File: config.mk
export PLATFORM = asap7
export DESIGN_NAME = mouse_delta_acc
export DESIGN_NICKNAME = d
export VERILOG_FILES = /design/src/rtl/mouse_pkg.sv /design/src/rtl/mouse_delta_acc_sat_add.sv /design/src/rtl/mouse_delta_acc.sv
export SDC_FILE = /design/constraint.sdc
export NUM_CORES = 1
export LEC_CHECK = 0
export BUFFER_PORTS_ARGS = -buffer_cell BUFx2_ASAP7_75t_R
export CAP_MARGIN = 10
export CORE_MARGIN = 1.5
export CORE_UTILIZATION = 59
export CORNER = WC
export CTS_CLUSTER_SIZE = 40
export DETAILED_ROUTE_END_ITERATION = 8
export PLACE_DENSITY = 0.93
export SYNTH_ARGS = -nofsm -noshare
export SYNTH_HDL_FRONTEND = slang
export SYNTH_SLANG_ARGS = --single-unit
File: constraint.sdc
# times in ps, capacitances in fF
create_clock -name clk_sys -period 1050 [get_ports clk_sys]
set_clock_uncertainty 20 [all_clocks]
set_input_delay 0 -clock clk_sys [delete_from_list [all_inputs] [get_ports clk_sys]]
set_output_delay 0 -clock clk_sys [all_outputs]
set_load 5 [all_outputs]
File: src/rtl/mouse_pkg.sv
// ============================================================================
// mouse_pkg : PS/2 mouse packet field positions and delta decode helpers
// Rev 1.0
// ============================================================================
`timescale 1ns/1ps
`default_nettype none

package mouse_pkg;

  localparam int TOG_BIT = 24;
  localparam int Y_LSB   = 16;
  localparam int X_LSB   = 8;
  localparam int SX_BIT  = 4;
  localparam int SY_BIT  = 5;
  localparam int OX_BIT  = 6;
  localparam int OY_BIT  = 7;

  typedef logic signed [8:0] delta_t;

  // An overflowed axis reports the largest movement in the direction of its sign bit.
  function automatic delta_t decode_axis(input logic [7:0] mag, input logic sgn,
                                         input logic ovf);
    if (ovf) begin
      return sgn ? 9'h100 : 9'h0FF;
    end
    return {sgn, mag};
  endfunction

  function automatic delta_t negate_clamp(input delta_t d);
    logic signed [9:0] n;
    n = -$signed({d[8], d});
    if (n > 10'sd255) begin
      return 9'h0FF;
    end
    return n[8:0];
  endfunction

endpackage

`default_nettype wire

File: src/rtl/mouse_delta_acc_sat_add.sv
// ============================================================================
// sat_add : signed 9-bit delta added into a W-bit accumulator, clamped
// Rev 1.0
// ============================================================================
`timescale 1ns/1ps
`default_nettype none

module sat_add
  import mouse_pkg::*;
#(
  parameter int W = 8
) (
  input  logic [W-1:0] acc,
  input  logic [8:0]   delta,
  output logic [W-1:0] sum
);

  // One bit wider than the wider operand so the raw sum can never wrap.
  localparam int c_sw = ((W > 9) ? W : 9) + 1;
  localparam logic signed [c_sw-1:0] c_max = {{(c_sw-W+1){1'b0}}, {(W-1){1'b1}}};
  localparam logic signed [c_sw-1:0] c_min = {{(c_sw-W+1){1'b1}}, {(W-1){1'b0}}};

  delta_t                 w_d;
  logic signed [c_sw-1:0] w_acc_ext;
  logic signed [c_sw-1:0] w_d_ext;
  logic signed [c_sw-1:0] w_sum;

  assign w_d       = delta;
  assign w_acc_ext = {{(c_sw-W){acc[W-1]}}, acc};
  assign w_d_ext   = {{(c_sw-9){w_d[8]}}, w_d};
  assign w_sum     = w_acc_ext + w_d_ext;

  always_comb begin
    sum = w_sum[W-1:0];
    if (w_sum > c_max) begin
      sum = c_max[W-1:0];
    end else if (w_sum < c_min) begin
      sum = c_min[W-1:0];
    end
  end

endmodule

`default_nettype wire

File: src/rtl/mouse_delta_acc.sv
// ============================================================================
// mouse_delta_acc : PS/2 mouse packet decode into relative/absolute counters
// Rev 1.0
// ============================================================================
`timescale 1ns/1ps
`default_nettype none

module mouse_delta_acc
  import mouse_pkg::*;
#(
  parameter int ACC_W    = 8,
  parameter bit INVERT_Y = 1'b0
) (
  input  logic             clk_sys,
  input  logic             reset,
  input  logic [24:0]      ps2_mouse,
  input  logic             rd_x,
  input  logic             rd_y,
  output logic [ACC_W-1:0] rel_x,
  output logic [ACC_W-1:0] rel_y,
  output logic [7:0]       abs_x,
  output logic [7:0]       abs_y,
  output logic [2:0]       buttons,
  output logic             moved,
  output logic             pkt_stb
);

  logic             r_old_tog;
  logic             r_v1;
  delta_t           r_dx;
  delta_t           r_dy;
  logic [2:0]       r_btn;

  logic             w_new_pkt;
  delta_t           w_dx;
  delta_t           w_dy;
  delta_t           w_dy_adj;
  logic [ACC_W-1:0] w_acc_x;
  logic [ACC_W-1:0] w_acc_y;
  logic [ACC_W-1:0] w_sum_x;
  logic [ACC_W-1:0] w_sum_y;
  logic             w_unused_sync;

  // Status bit 3 is the PS/2 always-one sync bit and carries no information.
  assign w_unused_sync = ps2_mouse[3];

  assign w_new_pkt = ps2_mouse[TOG_BIT] != r_old_tog;
  assign w_dx = decode_axis(ps2_mouse[X_LSB +: 8], ps2_mouse[SX_BIT], ps2_mouse[OX_BIT]);
  assign w_dy = decode_axis(ps2_mouse[Y_LSB +: 8], ps2_mouse[SY_BIT], ps2_mouse[OY_BIT]);

  generate
    if (INVERT_Y) begin : g_inv_y
      assign w_dy_adj = negate_clamp(w_dy);
    end else begin : g_pass_y
      assign w_dy_adj = w_dy;
    end
  endgenerate

  // A read in the same cycle as an update restarts the sum from zero, so the
  // concurrent delta lands in the fresh accumulator exactly once.
  assign w_acc_x = rd_x ? '0 : rel_x;
  assign w_acc_y = rd_y ? '0 : rel_y;

  sat_add #(.W(ACC_W)) u_sat_x (
    .acc   (w_acc_x),
    .delta (r_dx),
    .sum   (w_sum_x)
  );

  sat_add #(.W(ACC_W)) u_sat_y (
    .acc   (w_acc_y),
    .delta (r_dy),
    .sum   (w_sum_y)
  );

  always_ff @(posedge clk_sys) begin
    if (reset) begin
      r_old_tog <= ps2_mouse[TOG_BIT];
      r_v1      <= 1'b0;
      r_dx      <= '0;
      r_dy      <= '0;
      r_btn     <= '0;
      rel_x     <= '0;
      rel_y     <= '0;
      abs_x     <= '0;
      abs_y     <= '0;
      buttons   <= '0;
      moved     <= 1'b0;
      pkt_stb   <= 1'b0;
    end else begin
      r_old_tog <= ps2_mouse[TOG_BIT];
      r_v1      <= w_new_pkt;
      if (w_new_pkt) begin
        r_dx  <= w_dx;
        r_dy  <= w_dy_adj;
        r_btn <= ps2_mouse[2:0];
      end

      pkt_stb <= r_v1;

      if (r_v1) begin
        rel_x <= w_sum_x;
      end else if (rd_x) begin
        rel_x <= '0;
      end

      if (r_v1) begin
        rel_y <= w_sum_y;
      end else if (rd_y) begin
        rel_y <= '0;
      end

      if (r_v1) begin
        abs_x   <= abs_x + r_dx[7:0];
        abs_y   <= abs_y + r_dy[7:0];
        buttons <= r_btn;
      end

      if (r_v1 && ((r_dx != '0) || (r_dy != '0))) begin
        moved <= 1'b1;
      end else if (rd_x || rd_y) begin
        moved <= 1'b0;
      end
    end
  end

endmodule

`default_nettype wire

# == Word-level counts from Yosys, hierarchy flattened ==
# Cells that the tools add are included.
# classes
n_div,0
magnitude_cmp,4
n_shift,0
reduce_logical,6
muxes,18
n_addsub,4
n_mul,0
eq_ne,1
n_bitwise,0
# ops
cell,n
$mux W8,8
$mux W9,6
$add A8 B9 Y10,2
$gt A10 B8 Y1 const B,2
$lt A10 B8 Y1 const B,2
$reduce_bool A9 Y1,2
$add A8 B8 Y8,2
$mux W1,4
$logic_or A1 B1 Y1,2
$reduce_bool A2 Y1,1
$logic_and A1 B1 Y1,1
$ne A1 B1 Y1,1
# word_totals
ramBits,0
register_bits,60
romBits,0
mem_count,0
latchBits,0
elab_cells,45
output_inout_bits,37

# == Longest topological paths before layout ==
# Gate-level depths: netlist (run 1).
# depth
depth_word,6
ltp_mapped,20
depth_no_buf,16

# == Cells and area by module ==
# A second synthesis (run 1) with hierarchy kept.
# hier_totals
hier_cells,543
area_unflattened_um2,64.312
# by_module_without_submodules
module,n_inst,cells_per_inst,area_per_inst_um2
mouse_delta_acc,1,431,50.607
sat_add,2,56,6.853

# == Worst setup path before layout (run 1) ==
# OpenSTA, ideal clock, no wires.
# synth_timing
path_type,flip-flop to flip-flop
from,register r_dy[0]
to,register rel_y[6]
required_time_ps,1021.5
setup_slack_ps,108.9
stages_incl_launch_ff,19
arrival_ps,912.6
cell_sequence,DFFHQNx1 BUFx2 OR3x1 INVx1 FAx1 OR2x2 MAJx2 OA21x2 MAJx2 MAJx2 MAJx2 MAJx2 FAx1 NAND2x1 AOI211x1 AO211x2 OA211x2 OA211x2 BUFx2
# synth_via
elab_chain_cells,5
# synth_rtl
item,line,source
"start, declared",mouse_delta_acc.sv:31,delta_t r_dy;
"start signal, assigned",mouse_delta_acc.sv:95,r_dy <= w_dy_adj;
$add A8 B9 Y10 *,mouse_delta_acc_sat_add.sv:31,assign w_sum = w_acc_ext + w_d_ext;
$lt A10 B8 Y1,mouse_delta_acc_sat_add.sv:37,end else if (w_sum < c_min) begin
$mux W8,mouse_delta_acc_sat_add.sv:37,
$mux W8 *,mouse_delta_acc_sat_add.sv:35,if (w_sum > c_max) begin
$mux W8 *,mouse_delta_acc.sv:107,if (r_v1) begin
"end signal, assigned",mouse_delta_acc.sv:108,rel_y <= w_sum_y;
"end, declared",mouse_delta_acc.sv:20,"output logic [ACC_W-1:0] rel_y,"
# Every way passes the cells marked *; elsewhere a longest branch is shown, timed or not.
# A chain may end at the register's enable or synchronous reset.

# == Worst setup path after layout (run 1) ==
# layout_timing
from,register rel_x[0]
to,register rel_x[2]
# layout_via
elab_chain_cells,6
# layout_rtl
item,line,source
"start, declared",mouse_delta_acc.sv:19,"output logic [ACC_W-1:0] rel_x,"
"start signal, assigned",mouse_delta_acc.sv:102,rel_x <= w_sum_x;
$mux W8 *,n/a,
$add A8 B9 Y10 *,mouse_delta_acc_sat_add.sv:31,
$lt A10 B8 Y1,mouse_delta_acc_sat_add.sv:37,
$mux W8,mouse_delta_acc_sat_add.sv:37,
$mux W8 *,mouse_delta_acc_sat_add.sv:35,
$mux W8 *,mouse_delta_acc.sv:101,if (r_v1) begin
# Marked as above.

==> results of run 1 <==
per-layer routing:
| metal | GRT usage [%] | vias to the layer above | part of all wire (%) |
|---|---|---|---|
| M7 | 0 | - | 0 |
| M6 | 0 | 0 | 0 |
| M5 | 2.03 | 0 | 2.3 |
| M4 | 2.67 | 47 | 10 |
| M3 | 19.9 | 344 | 52 |
| M2 | 18.9 | 2533 | 35 |
| M1 | - | 1788 | - |
worst min-delay path by stage:
stage / startpoint / to / slack, ps / depth (start not counted)
floorplan: ps2_mouse[24] / r_old_tog$_DFF_P_ / -36 / 0
global placement: ps2_mouse[24] / r_old_tog$_DFF_P_ / -7 / 1
detailed placement: ps2_mouse[24] / r_old_tog$_DFF_P_ / -6 / 1
CTS: rd_x / rel_x[0]$_SDFF_PP0_ / 3 / 5
global route: ps2_mouse[2] / r_btn[2]$_SDFFE_PP0P_ / 1 / 5
finish: ps2_mouse[2] / r_btn[2]$_SDFFE_PP0P_ / 9 / 5
worst max-delay path: stages, from the launching register on:
cell and delay, ps:
DFFHQNx1 104, OR3x1 58, FAx1 53, INVx1 39, OR3x1 54, OA21x2 29
OA211x2 64, OR2x2 42, MAJx2 45, MAJx2 46, FAx1 163, AND3x1 46
OA21x2 27, OR4x1 93, OA211x2 78, AO21x2 40
Yosys cell counts, types with 13 or more instances:
cell | number | area share, %
AO21x1 | 26 | 3.7
BUFx2 | 68 | 8.0
DFFHQNx1 | 60 | 28
FAx1 | 18 | 6.0
INVx1 | 74 | 5.3
NAND2x1 | 48 | 6.8
NOR2x1 | 14 | 2.0
OA211x2 | 48 | 9.1
OA21x2 | 13 | 2.2
OR2x2 | 24 | 3.4
OR3x1 | 16 | 2.3
XNOR2x2 | 16 | 4.2
kinds of logic after synthesis:
group / Yosys count
and+or+nand+nor: 137
DFF: 60
AOI/OAI and AO/OA: 119
buffers and inverters: 150
adders and majority gates: 27
xor gates and xnor gates: 22
final cells by class:
type	count	area (sq um)	area share [%]
Multi-Input combinational cell	305	35.0	50.1
Sequential cell	60	17.5	25.0
Timing Repair Buffer	144	10.5	15.0
Inverter	75	3.32	4.75
Tap cell	74	2.16	3.09
Clock buffer	12	1.18	1.69
Clock inverter	3	0.219	0.313
state kept, by name (all words and copies together), names as in the netlist, 3 cells and up:
signal,count
abs_x,8
abs_y,8
buttons,3
r_btn,3
r_dx,9
r_dy,9
rel_x,8
rel_y,8
what timing repair did:
item	in CTS	in global routing
setup buffers	0	0
hold endpoints to repair	34	0
hold buffers	76	0
stage by stage:
step,hold slack (ps),power (uW),util [%],setup slack (ps)
after floorplan,-36.0,113,-,109
after global placement,-7.48,115,61.8,87.8
after detailed placement,-5.78,117,61.8,65.6
after CTS,3.25,153,68.6,53.3
after global routing,1.37,158,68.6,32.9
final,8.74,154,68.6,45.2
power by group through the flow:
stage	registers, uW	clock network [uW]	logic (uW)
after floorplan	65.5	0	47.2
after global placement	68.1	0	47.1
after detailed placement	68.3	0	48.2
after CTS	66.1	34.5	52.6
after global routing	66.6	36.4	55.4
final	66.3	34.9	53.1
==> run_results.csv, run 1 <==
group,metric,value,unit
critical_path,reg2reg_slack,45,ps
route,wl_per_cell,1.92,microns
final_layout,fillers,465,
pwr,power_switching,52.9,uW
clocking,clk_latency,95,ps
critical_path,worstReg2RegStart,"rel_x[0]$_SDFF_PP0_",
global_routing,grt_max_degree,52,
critical_path,r2r-end,"rel_x[2]$_SDFF_PP0_",
route,wl_m3,675,microns
synthesis,synth-simple-area-share,20.1,%
critical_path,startpoint_type,"flip-flop",
pwr,leakage,0.822,uW
outcome,status,"finished, final reports clean",
place,dpl_cell_area,63.0,sq um
final_layout,layout_commonest_cell,"BUFx2",
synthesis,synthArstFlopShare,0,%
synthesis,ys_seq_area_share,28.4,%
critical_path,cp_data_arrival_time,1075,ps
flow_run,maxCapViolations,0,
synthesis,syn_avg_cell_area,0.120,sq um
final_layout,fin_area,69.9,sq um
final_layout,final_nets,642,
route,drtIter0Drc,115,
clocking,cts_buffer_depth,2,
place,portBuffers,64,
timing,worstMarginPinSlew,277,ps
synthesis,ys.flop_type,"DFFHQNx1",
clocking,cts_tree,"done",
clocking,cts.sinks,60,
timing,setup_viol,0,
floorplan,core-area,102,sq um
synthesis,synth_comb_area_leader,"compound AO/OA/AOI/OAI gates",
min_path,hp-class,"in2reg",
synthesis,ys_ff_latch,60,
place,gp_congestion,0.569,
floorplan,initial_utilization,60.4,%
timing,maxSlewHeadroom,13.5,%
critical_path,required,1121,ps
floorplan,std_cell_rows,37,
timing,fmax,0.995,GHz
timing,period_minus_slack,1005,ps
critical_path,startpoint,"rel_x[0]$_SDFF_PP0_",
critical_path,ff2ff_path_depth,15,
timing,rsz0062_at_grt,"no",
synthesis,synth_cell_types,37,
route,vias,4712,
synthesis,syn_inst,515,
critical_path,cp_max_fo,7,
route,antenna_left,0,
timing,hold_viol_final,0,
clocking,cts_root_buffer,"BUFx2",
route,wirelength,1290,microns
pwr,vdd_ir_drop_max,0.877,mV
global_routing,grt_pass1_wl,2100,microns
timing,finalSetupTns,0,ps
synthesis,synthXorXnorAreaFrac,5.75,%
critical_path,endpoint,"rel_x[2]$_SDFF_PP0_",
global_routing,grt_pass1_vias,4482,
pwr,power_density,2210,nW/um^2
place,dp_hpwl,890,microns
floorplan,die-area,175,sq um
timing,slew_violations,0,
pwr,swShare,34.3,%
route,first_pass_iters,4,
synthesis,synth_nets,562,
critical_path,path_class,"reg2reg",
floorplan,pin_count,66,
final_layout,fin_cells,673,
route,drcViolationCount,0,
pwr,pwr-share-comb,34.4,%
critical_path,cp-end-kind,"flip-flop",
global_routing,track_usage,9.01,%
clocking,post_cts_resized,0,
route,vias_per_cell,7.00,
final_layout,drive_above_1_share,48.9,%
route,wl_m4,135,microns
pwr,internal_power,101,uW
synthesis,synthAdderAreaFrac,7.88,%
floorplan,die_x,13.2,microns
timing,min_period_over_period,95.7,%
final_layout,layout_common_cells,"BUFx2, INVx1, DFFHQNx1",
final_layout,antennaDiodeCount,0,
pwr,clkPwrFrac,22.6,%
floorplan,die_y,13.2,microns
clocking,numCtsBuffers,9,
global_routing,grt_overflow,0,
final_layout,area_growth,13.5,%
synthesis,synth-compound-area-share,23.1,%
route,wl_m2,448,microns
synthesis,ys_warn_count,1,
pwr,power_frac_seq,43.0,%
synthesis,synthesis.area,61.6,sq um
clocking,clk_pin_slew,54,ps
place,place_inst,582,
clocking,htreeDepth,3,
Power figures use the tool's default switching activity.
==> run 2, diff against run 1 <==
PLACE_DENSITY = 0.88   (was 0.93)
==> run_results.csv, run 2 (synthesized netlist as in run 1, its figures left out) <==
group,metric,value,unit
timing,setup_viol,0,
floorplan,die-area,175,sq um
critical_path,path_buf_inv,1,
final_layout,final_nets,644,
global_routing,grt_pass1_wl,1980,microns
timing,fmax,1.02,GHz
clocking,htreeDepth,3,
place,gp_congestion,0.554,
global_routing,grt_pass1_vias,4330,
pwr,internal_power,109,uW
clocking,cts_root_buffer,"BUFx2",
floorplan,initial_utilization,60.4,%
final_layout,layout_common_cells,"BUFx2, INVx1, DFFHQNx1",
floorplan,pin_count,66,
critical_path,slowest_stage,"FAx1",
clocking,postCtsSetupBuffers,0,
clocking,cts.sinks,60,
route,wl_per_cell,1.81,microns
critical_path,max_stage_delay,152,ps
min_path,whs_path_depth,5,
critical_path,worstReg2RegStart,"rel_x[0]$_SDFF_PP0_",
min_path,hp-class,"in2reg",
pwr,vdd_ir_drop_max,1.02,mV
global_routing,grt_max_degree,52,
pwr,power_switching,52.3,uW
clocking,post_cts_resized,0,
timing,hold_viol_final,0,
clocking,numCtsBuffers,9,
floorplan,core-area,102,sq um
global_routing,grt_overflow,0,
route,drtIter0Drc,166,
critical_path,cp-end-kind,"flip-flop",
timing,slew_violations,0,
critical_path,reg2reg_slack,67,ps
place,place_inst,581,
timing,min_period_over_period,93.6,%
route,vias,4621,
final_layout,fin_cells,676,
timing,rsz0062_at_grt,"no",
pwr,power_density,2300,nW/um^2
final_layout,drive_above_1_share,49.2,%
timing,worstMarginPinSlew,274,ps
route,first_pass_iters,4,
critical_path,path_class,"reg2reg",
route,wl_m2,457,microns
final_layout,fillers,506,
clocking,hold_buffers,77,
clocking,clk_pin_slew,49,ps
place,pre_cts_slack,76.3,ps
clocking,clk_latency,96,ps
route,vias_per_cell,6.84,
critical_path,required,1129,ps
pwr,swShare,32.2,%
clocking,cts_buffer_depth,2,
outcome,status,"finished, final reports clean",
floorplan,die_y,13.2,microns
pwr,pwr-share-comb,32.5,%
critical_path,r2r-end,"rel_x[2]$_SDFF_PP0_",
final_layout,multi_input_area,35.0,sq um
final_layout,layout_commonest_cell,"BUFx2",
timing,final.setup.worst_slack,67.4,ps
timing,finalSetupTns,0,ps
final_layout,top_regs,"r_dx: 9 flops, r_dy: 9 flops",
pwr,finalPower,163,uW
timing,period_minus_slack,983,ps
critical_path,crit_family,"simple AND/OR/NAND/NOR gates",
timing,maxSlewHeadroom,14.2,%
min_path,min_from,"ps2_mouse[2]",
critical_path,cp_data_arrival_time,1061,ps
route,wl_m4,121,microns
pwr,leakage,0.836,uW
floorplan,std_cell_rows,37,
place,portBuffers,64,
pwr,power_frac_seq,40.7,%
route,antenna_left,0,
final_layout,regArea,17.5,sq um
min_path,hold_end,"r_btn[2]$_SDFFE_PP0P_",
critical_path,ff2ff_path_depth,15,
flow_run,maxCapViolations,0,
place,dp_hpwl,866,microns
floorplan,die_x,13.2,microns
final_layout,antennaDiodeCount,0,
global_routing,track_usage,8.49,%
route,drcViolationCount,0,
final_layout,area_growth,14.5,%
critical_path,worstPathCellList,"OR3x1 -> FAx1 -> INVx1 -> OR3x1 -> OA21x2 -> OA211x2 -> OR2x2 -> MAJx2 -> MAJx2 -> FAx1 -> AND3x1 -> OA21x2 -> OR4x1 -> OA211x2 -> AO21x2",
pwr,clkPwrFrac,26.8,%
route,wirelength,1230,microns
clocking,cts_tree,"done",
critical_path,cp_max_fo,7,
route,wl_m3,617,microns
critical_path,startpoint_type,"flip-flop",
[run 2: area by class of cell]
type	count	share of cell area, %
clock buffer	15	2.56
inverter	75	4.71
tap	74	3.06
clock inverter	1	0.103
sequential	60	24.8
multi-input combinational	305	49.7
timing repair buffer	146	15.1
[run 2: per-layer routing]
layer | up-vias | part of all wire (%) | global-route usage, %
M3 | 291 | 50 | 17.8
M6 | 0 | 0 | 0
M2 | 2496 | 37 | 18.7
M5 | 0 | 2.4 | 2.30
M7 | - | 0 | 0
M1 | 1793 | - | -
M4 | 41 | 9.9 | 2.35
[run 2: power groups by stage]
stage | clock (uW) | sequential (uW) | combinational (uW)
2_1_floorplan | 0 | 65.5 | 47.2
3_3_place_gp | 0 | 68.2 | 47.1
3_5_place_dp | 0 | 68.3 | 48.0
4_1_cts | 43.7 | 66.1 | 52.4
5_1_grt | 45.5 | 66.6 | 55.2
6_report | 43.6 | 66.2 | 52.8
[run 2: tightest hold or removal path, cell delays in order]
cell	delay, ps
BUFx2	23
BUFx2	26
BUFx2	26
OA211x2	46
BUFx2	29
[run 2: worst max-delay path by stage]
| stage | slack [ps] | from | cells past startpoint | to |
|---|---|---|---|---|
| 2_1_floorplan | 109 | r_dy[0]$_SDFFE_PP0P_ | 18 | rel_y[6]$_SDFF_PP0_ |
| 3_3_place_gp | 90 | rel_x[0]$_SDFF_PP0_ | 15 | rel_x[2]$_SDFF_PP0_ |
| 3_5_place_dp | 76 | rel_x[0]$_SDFF_PP0_ | 15 | rel_x[2]$_SDFF_PP0_ |
| 4_1_cts | 76 | rel_x[0]$_SDFF_PP0_ | 15 | rel_x[2]$_SDFF_PP0_ |
| 5_1_grt | 46 | rel_y[0]$_SDFF_PP0_ | 16 | rel_y[6]$_SDFF_PP0_ |
| 6_report | 67 | rel_x[0]$_SDFF_PP0_ | 15 | rel_x[2]$_SDFF_PP0_ |
[run 2: stage by stage]
| step | hold slack [ps] | util [%] | area [sq um] |
|---|---|---|---|
| after floorplan | -36.0 | - | 61.6 |
| after global placement | -7.38 | 61.7 | 62.9 |
| after detailed placement | -7.25 | 61.7 | 62.9 |
| after CTS | 1.54 | 69.1 | 70.4 |
| after global routing | 2.30 | 69.2 | 70.6 |
| final | 9.60 | 69.2 | 70.6 |
==> run 3, diff against run 2 <==
ABC_AREA = 0   (was unset)
GPL_TIMING_DRIVEN = 0   (was unset)
==> run_results.csv, run 3 (synthesized netlist as in run 1, its figures left out) <==
group,metric,value,unit
outcome,status,"finished, final reports clean",
route,wl_m4,142,microns
critical_path,crit_family,"adder cells",
place,place_inst,652,
final_layout,fin_cells,706,
timing,holdWs,11.1,ps
min_path,hp-class,"in2reg",
timing,final.setup.worst_slack,31.4,ps
floorplan,die_x,13.2,microns
final_layout,area_growth,17.6,%
route,drcViolationCount,0,
route,wl_m3,622,microns
timing,rsz0062_at_grt,"no",
route,wl_m2,468,microns
timing,setup_viol,0,
pwr,leakage,0.885,uW
critical_path,r2r-end,"rel_y[6]$_SDFF_PP0_",
global_routing,grt_pass1_wl,2110,microns
timing,period_minus_slack,1019,ps
route,wl_per_cell,1.80,microns
critical_path,worstPathCellList,"BUFx2 -> OR3x1 -> INVx1 -> FAx1 -> OR2x2 -> MAJx2 -> OA21x2 -> MAJx2 -> MAJx2 -> MAJx2 -> MAJx2 -> FAx1 -> NAND2x1 -> AOI211x1 -> AO211x2 -> OA211x2 -> OA211x2 -> BUFx2",
min_path,min_from,"ps2_mouse[18]",
timing,worstMarginPinSlew,189,ps
route,vias_per_cell,6.75,
pwr,swShare,34.0,%
route,first_pass_iters,4,
place,gp_congestion,0.568,
critical_path,ff2ff_path_depth,18,
pwr,power_switching,52.0,uW
global_routing,grt_max_degree,11,
clocking,cts_root_buffer,"BUFx2",
clocking,htreeDepth,3,
clocking,cts_buffer_depth,2,
clocking,cts_tree,"done",
pwr,power_frac_seq,42.0,%
critical_path,slowest_stage,"FAx1",
critical_path,cp.depth,18,
critical_path,path_common_cell,"MAJx2",
final_layout,antennaDiodeCount,0,
min_path,whs_path_depth,5,
route,top_layer,"M5",
timing,slew_violations,0,
floorplan,pin_count,66,
floorplan,initial_utilization,60.4,%
timing,hold_viol_final,0,
critical_path,cp-end-kind,"flip-flop",
clocking,post_cts_resized,0,
timing,fmax,0.982,GHz
place,dp_hpwl,981,microns
place,pre_cts_slack,15.2,ps
critical_path,path_buf_inv,3,
min_path,hold_end,"r_dy[2]$_SDFFE_PP0P_",
place,portBuffers,63,
pwr,internal_power,100,uW
floorplan,std_cell_rows,37,
clocking,clk_pin_slew,47,ps
final_layout,layout_common_cells,"BUFx2, INVx1, DFFHQNx1",
global_routing,grt_pass1_vias,4574,
timing,finalSetupTns,0,ps
floorplan,die-area,175,sq um
final_layout,final_util,71.1,%
global_routing,track_usage,8.97,%
clocking,numCtsBuffers,9,
critical_path,path_class,"reg2reg",
final_layout,top_regs,"r_dx: 9 flops, r_dy: 9 flops",
route,antenna_left,0,
critical_path,cp_data_arrival_time,1090,ps
final_layout,drive_above_1_share,51.1,%
flow_run,maxCapViolations,0,
route,drtIter0Drc,120,
route,wirelength,1270,microns
floorplan,die_y,13.2,microns
route,vias,4768,
final_layout,final_nets,675,
clocking,clk_latency,93,ps
global_routing,grt_overflow,0,
pwr,pwr-share-comb,37.9,%
critical_path,worstReg2RegStart,"r_dy[0]$_SDFFE_PP0P_",
timing,maxSlewHeadroom,40.8,%
clocking,cts.sinks,60,
pwr,clkPwrFrac,20.1,%
critical_path,cp_max_fo,8,
critical_path,required,1122,ps
clocking,postCtsSetupBuffers,0,
pwr,power_density,2110,nW/um^2
timing,min_period_over_period,97.0,%
critical_path,reg2reg_slack,31,ps
critical_path,max_stage_delay,126,ps
critical_path,startpoint_type,"flip-flop",
pwr,vdd_ir_drop_max,0.971,mV
final_layout,layout_commonest_cell,"BUFx2",
floorplan,core-area,102,sq um
-- run 3: cell types whose count changed in the layout (fill, tap and decap cells not counted), sizes merged --
cell,delta
BUF,+30
-- run 3: how the worst max path moves through the flow --
stage | to | from
after floorplan | rel_y[6]$_SDFF_PP0_ | r_dy[0]$_SDFFE_PP0P_
after global placement | rel_y[6]$_SDFF_PP0_ | rd_y
after detailed placement | rel_y[6]$_SDFF_PP0_ | rd_y
after CTS | rel_y[6]$_SDFF_PP0_ | r_dy[0]$_SDFFE_PP0P_
after global routing | rel_y[6]$_SDFF_PP0_ | r_dy[0]$_SDFFE_PP0P_
final | rel_y[6]$_SDFF_PP0_ | r_dy[0]$_SDFFE_PP0P_
-- run 3: area by class of cell --
| class | instances | area (sq um) |
|---|---|---|
| Fill cell | 522 | 29.5 |
| Tap cell | 74 | 2.16 |
| Clock inverter | 1 | 0.0729 |
| Clock buffer | 14 | 1.15 |
| Inverter | 75 | 3.30 |
| Multi-Input combinational cell | 305 | 35.0 |
| Timing Repair Buffer | 102 | 7.44 |
| Sequential cell | 60 | 17.5 |
| Buffer | 75 | 5.80 |
-- run 3: metrics by stage --
stage	instance area (sq um)	total power (uW)
after CTS	72.4	153
after detailed placement	68.4	122
after global routing	72.4	158
after global placement	68.4	121
after floorplan	61.6	113
final	72.4	153
-- run 3: power groups by stage --
| stage | clock (uW) | sequential, uW | combinational [uW] |
|---|---|---|---|
| detailed placement | 0 | 66.4 | 55.8 |
| global route | 33.1 | 64.6 | 60.6 |
| CTS | 31.0 | 64.3 | 57.9 |
| finish | 30.7 | 64.3 | 57.9 |
| global placement | 0 | 66.4 | 54.7 |
| floorplan | 0 | 65.5 | 47.2 |
-- run 3: repair_timing --
action                     4_1_cts  5_1_grt
setup endpoints to repair        0        0
hold buffers                    39        0
hold endpoints to repair        37        0
-- run 3: layer usage --
layer | GRT usage [%] | vias up
M7 | 0 | -
M6 | 0 | 0
M5 | 2.62 | 0
M4 | 2.22 | 43
M3 | 18.5 | 312
M2 | 20.1 | 2561
M1 | - | 1852
-- run 3: worst min-delay path: cells and delay by family --
family	cells	cell delay, ps
AOI/OAI and AO/OA	2	58
buffers and inverters	3	66
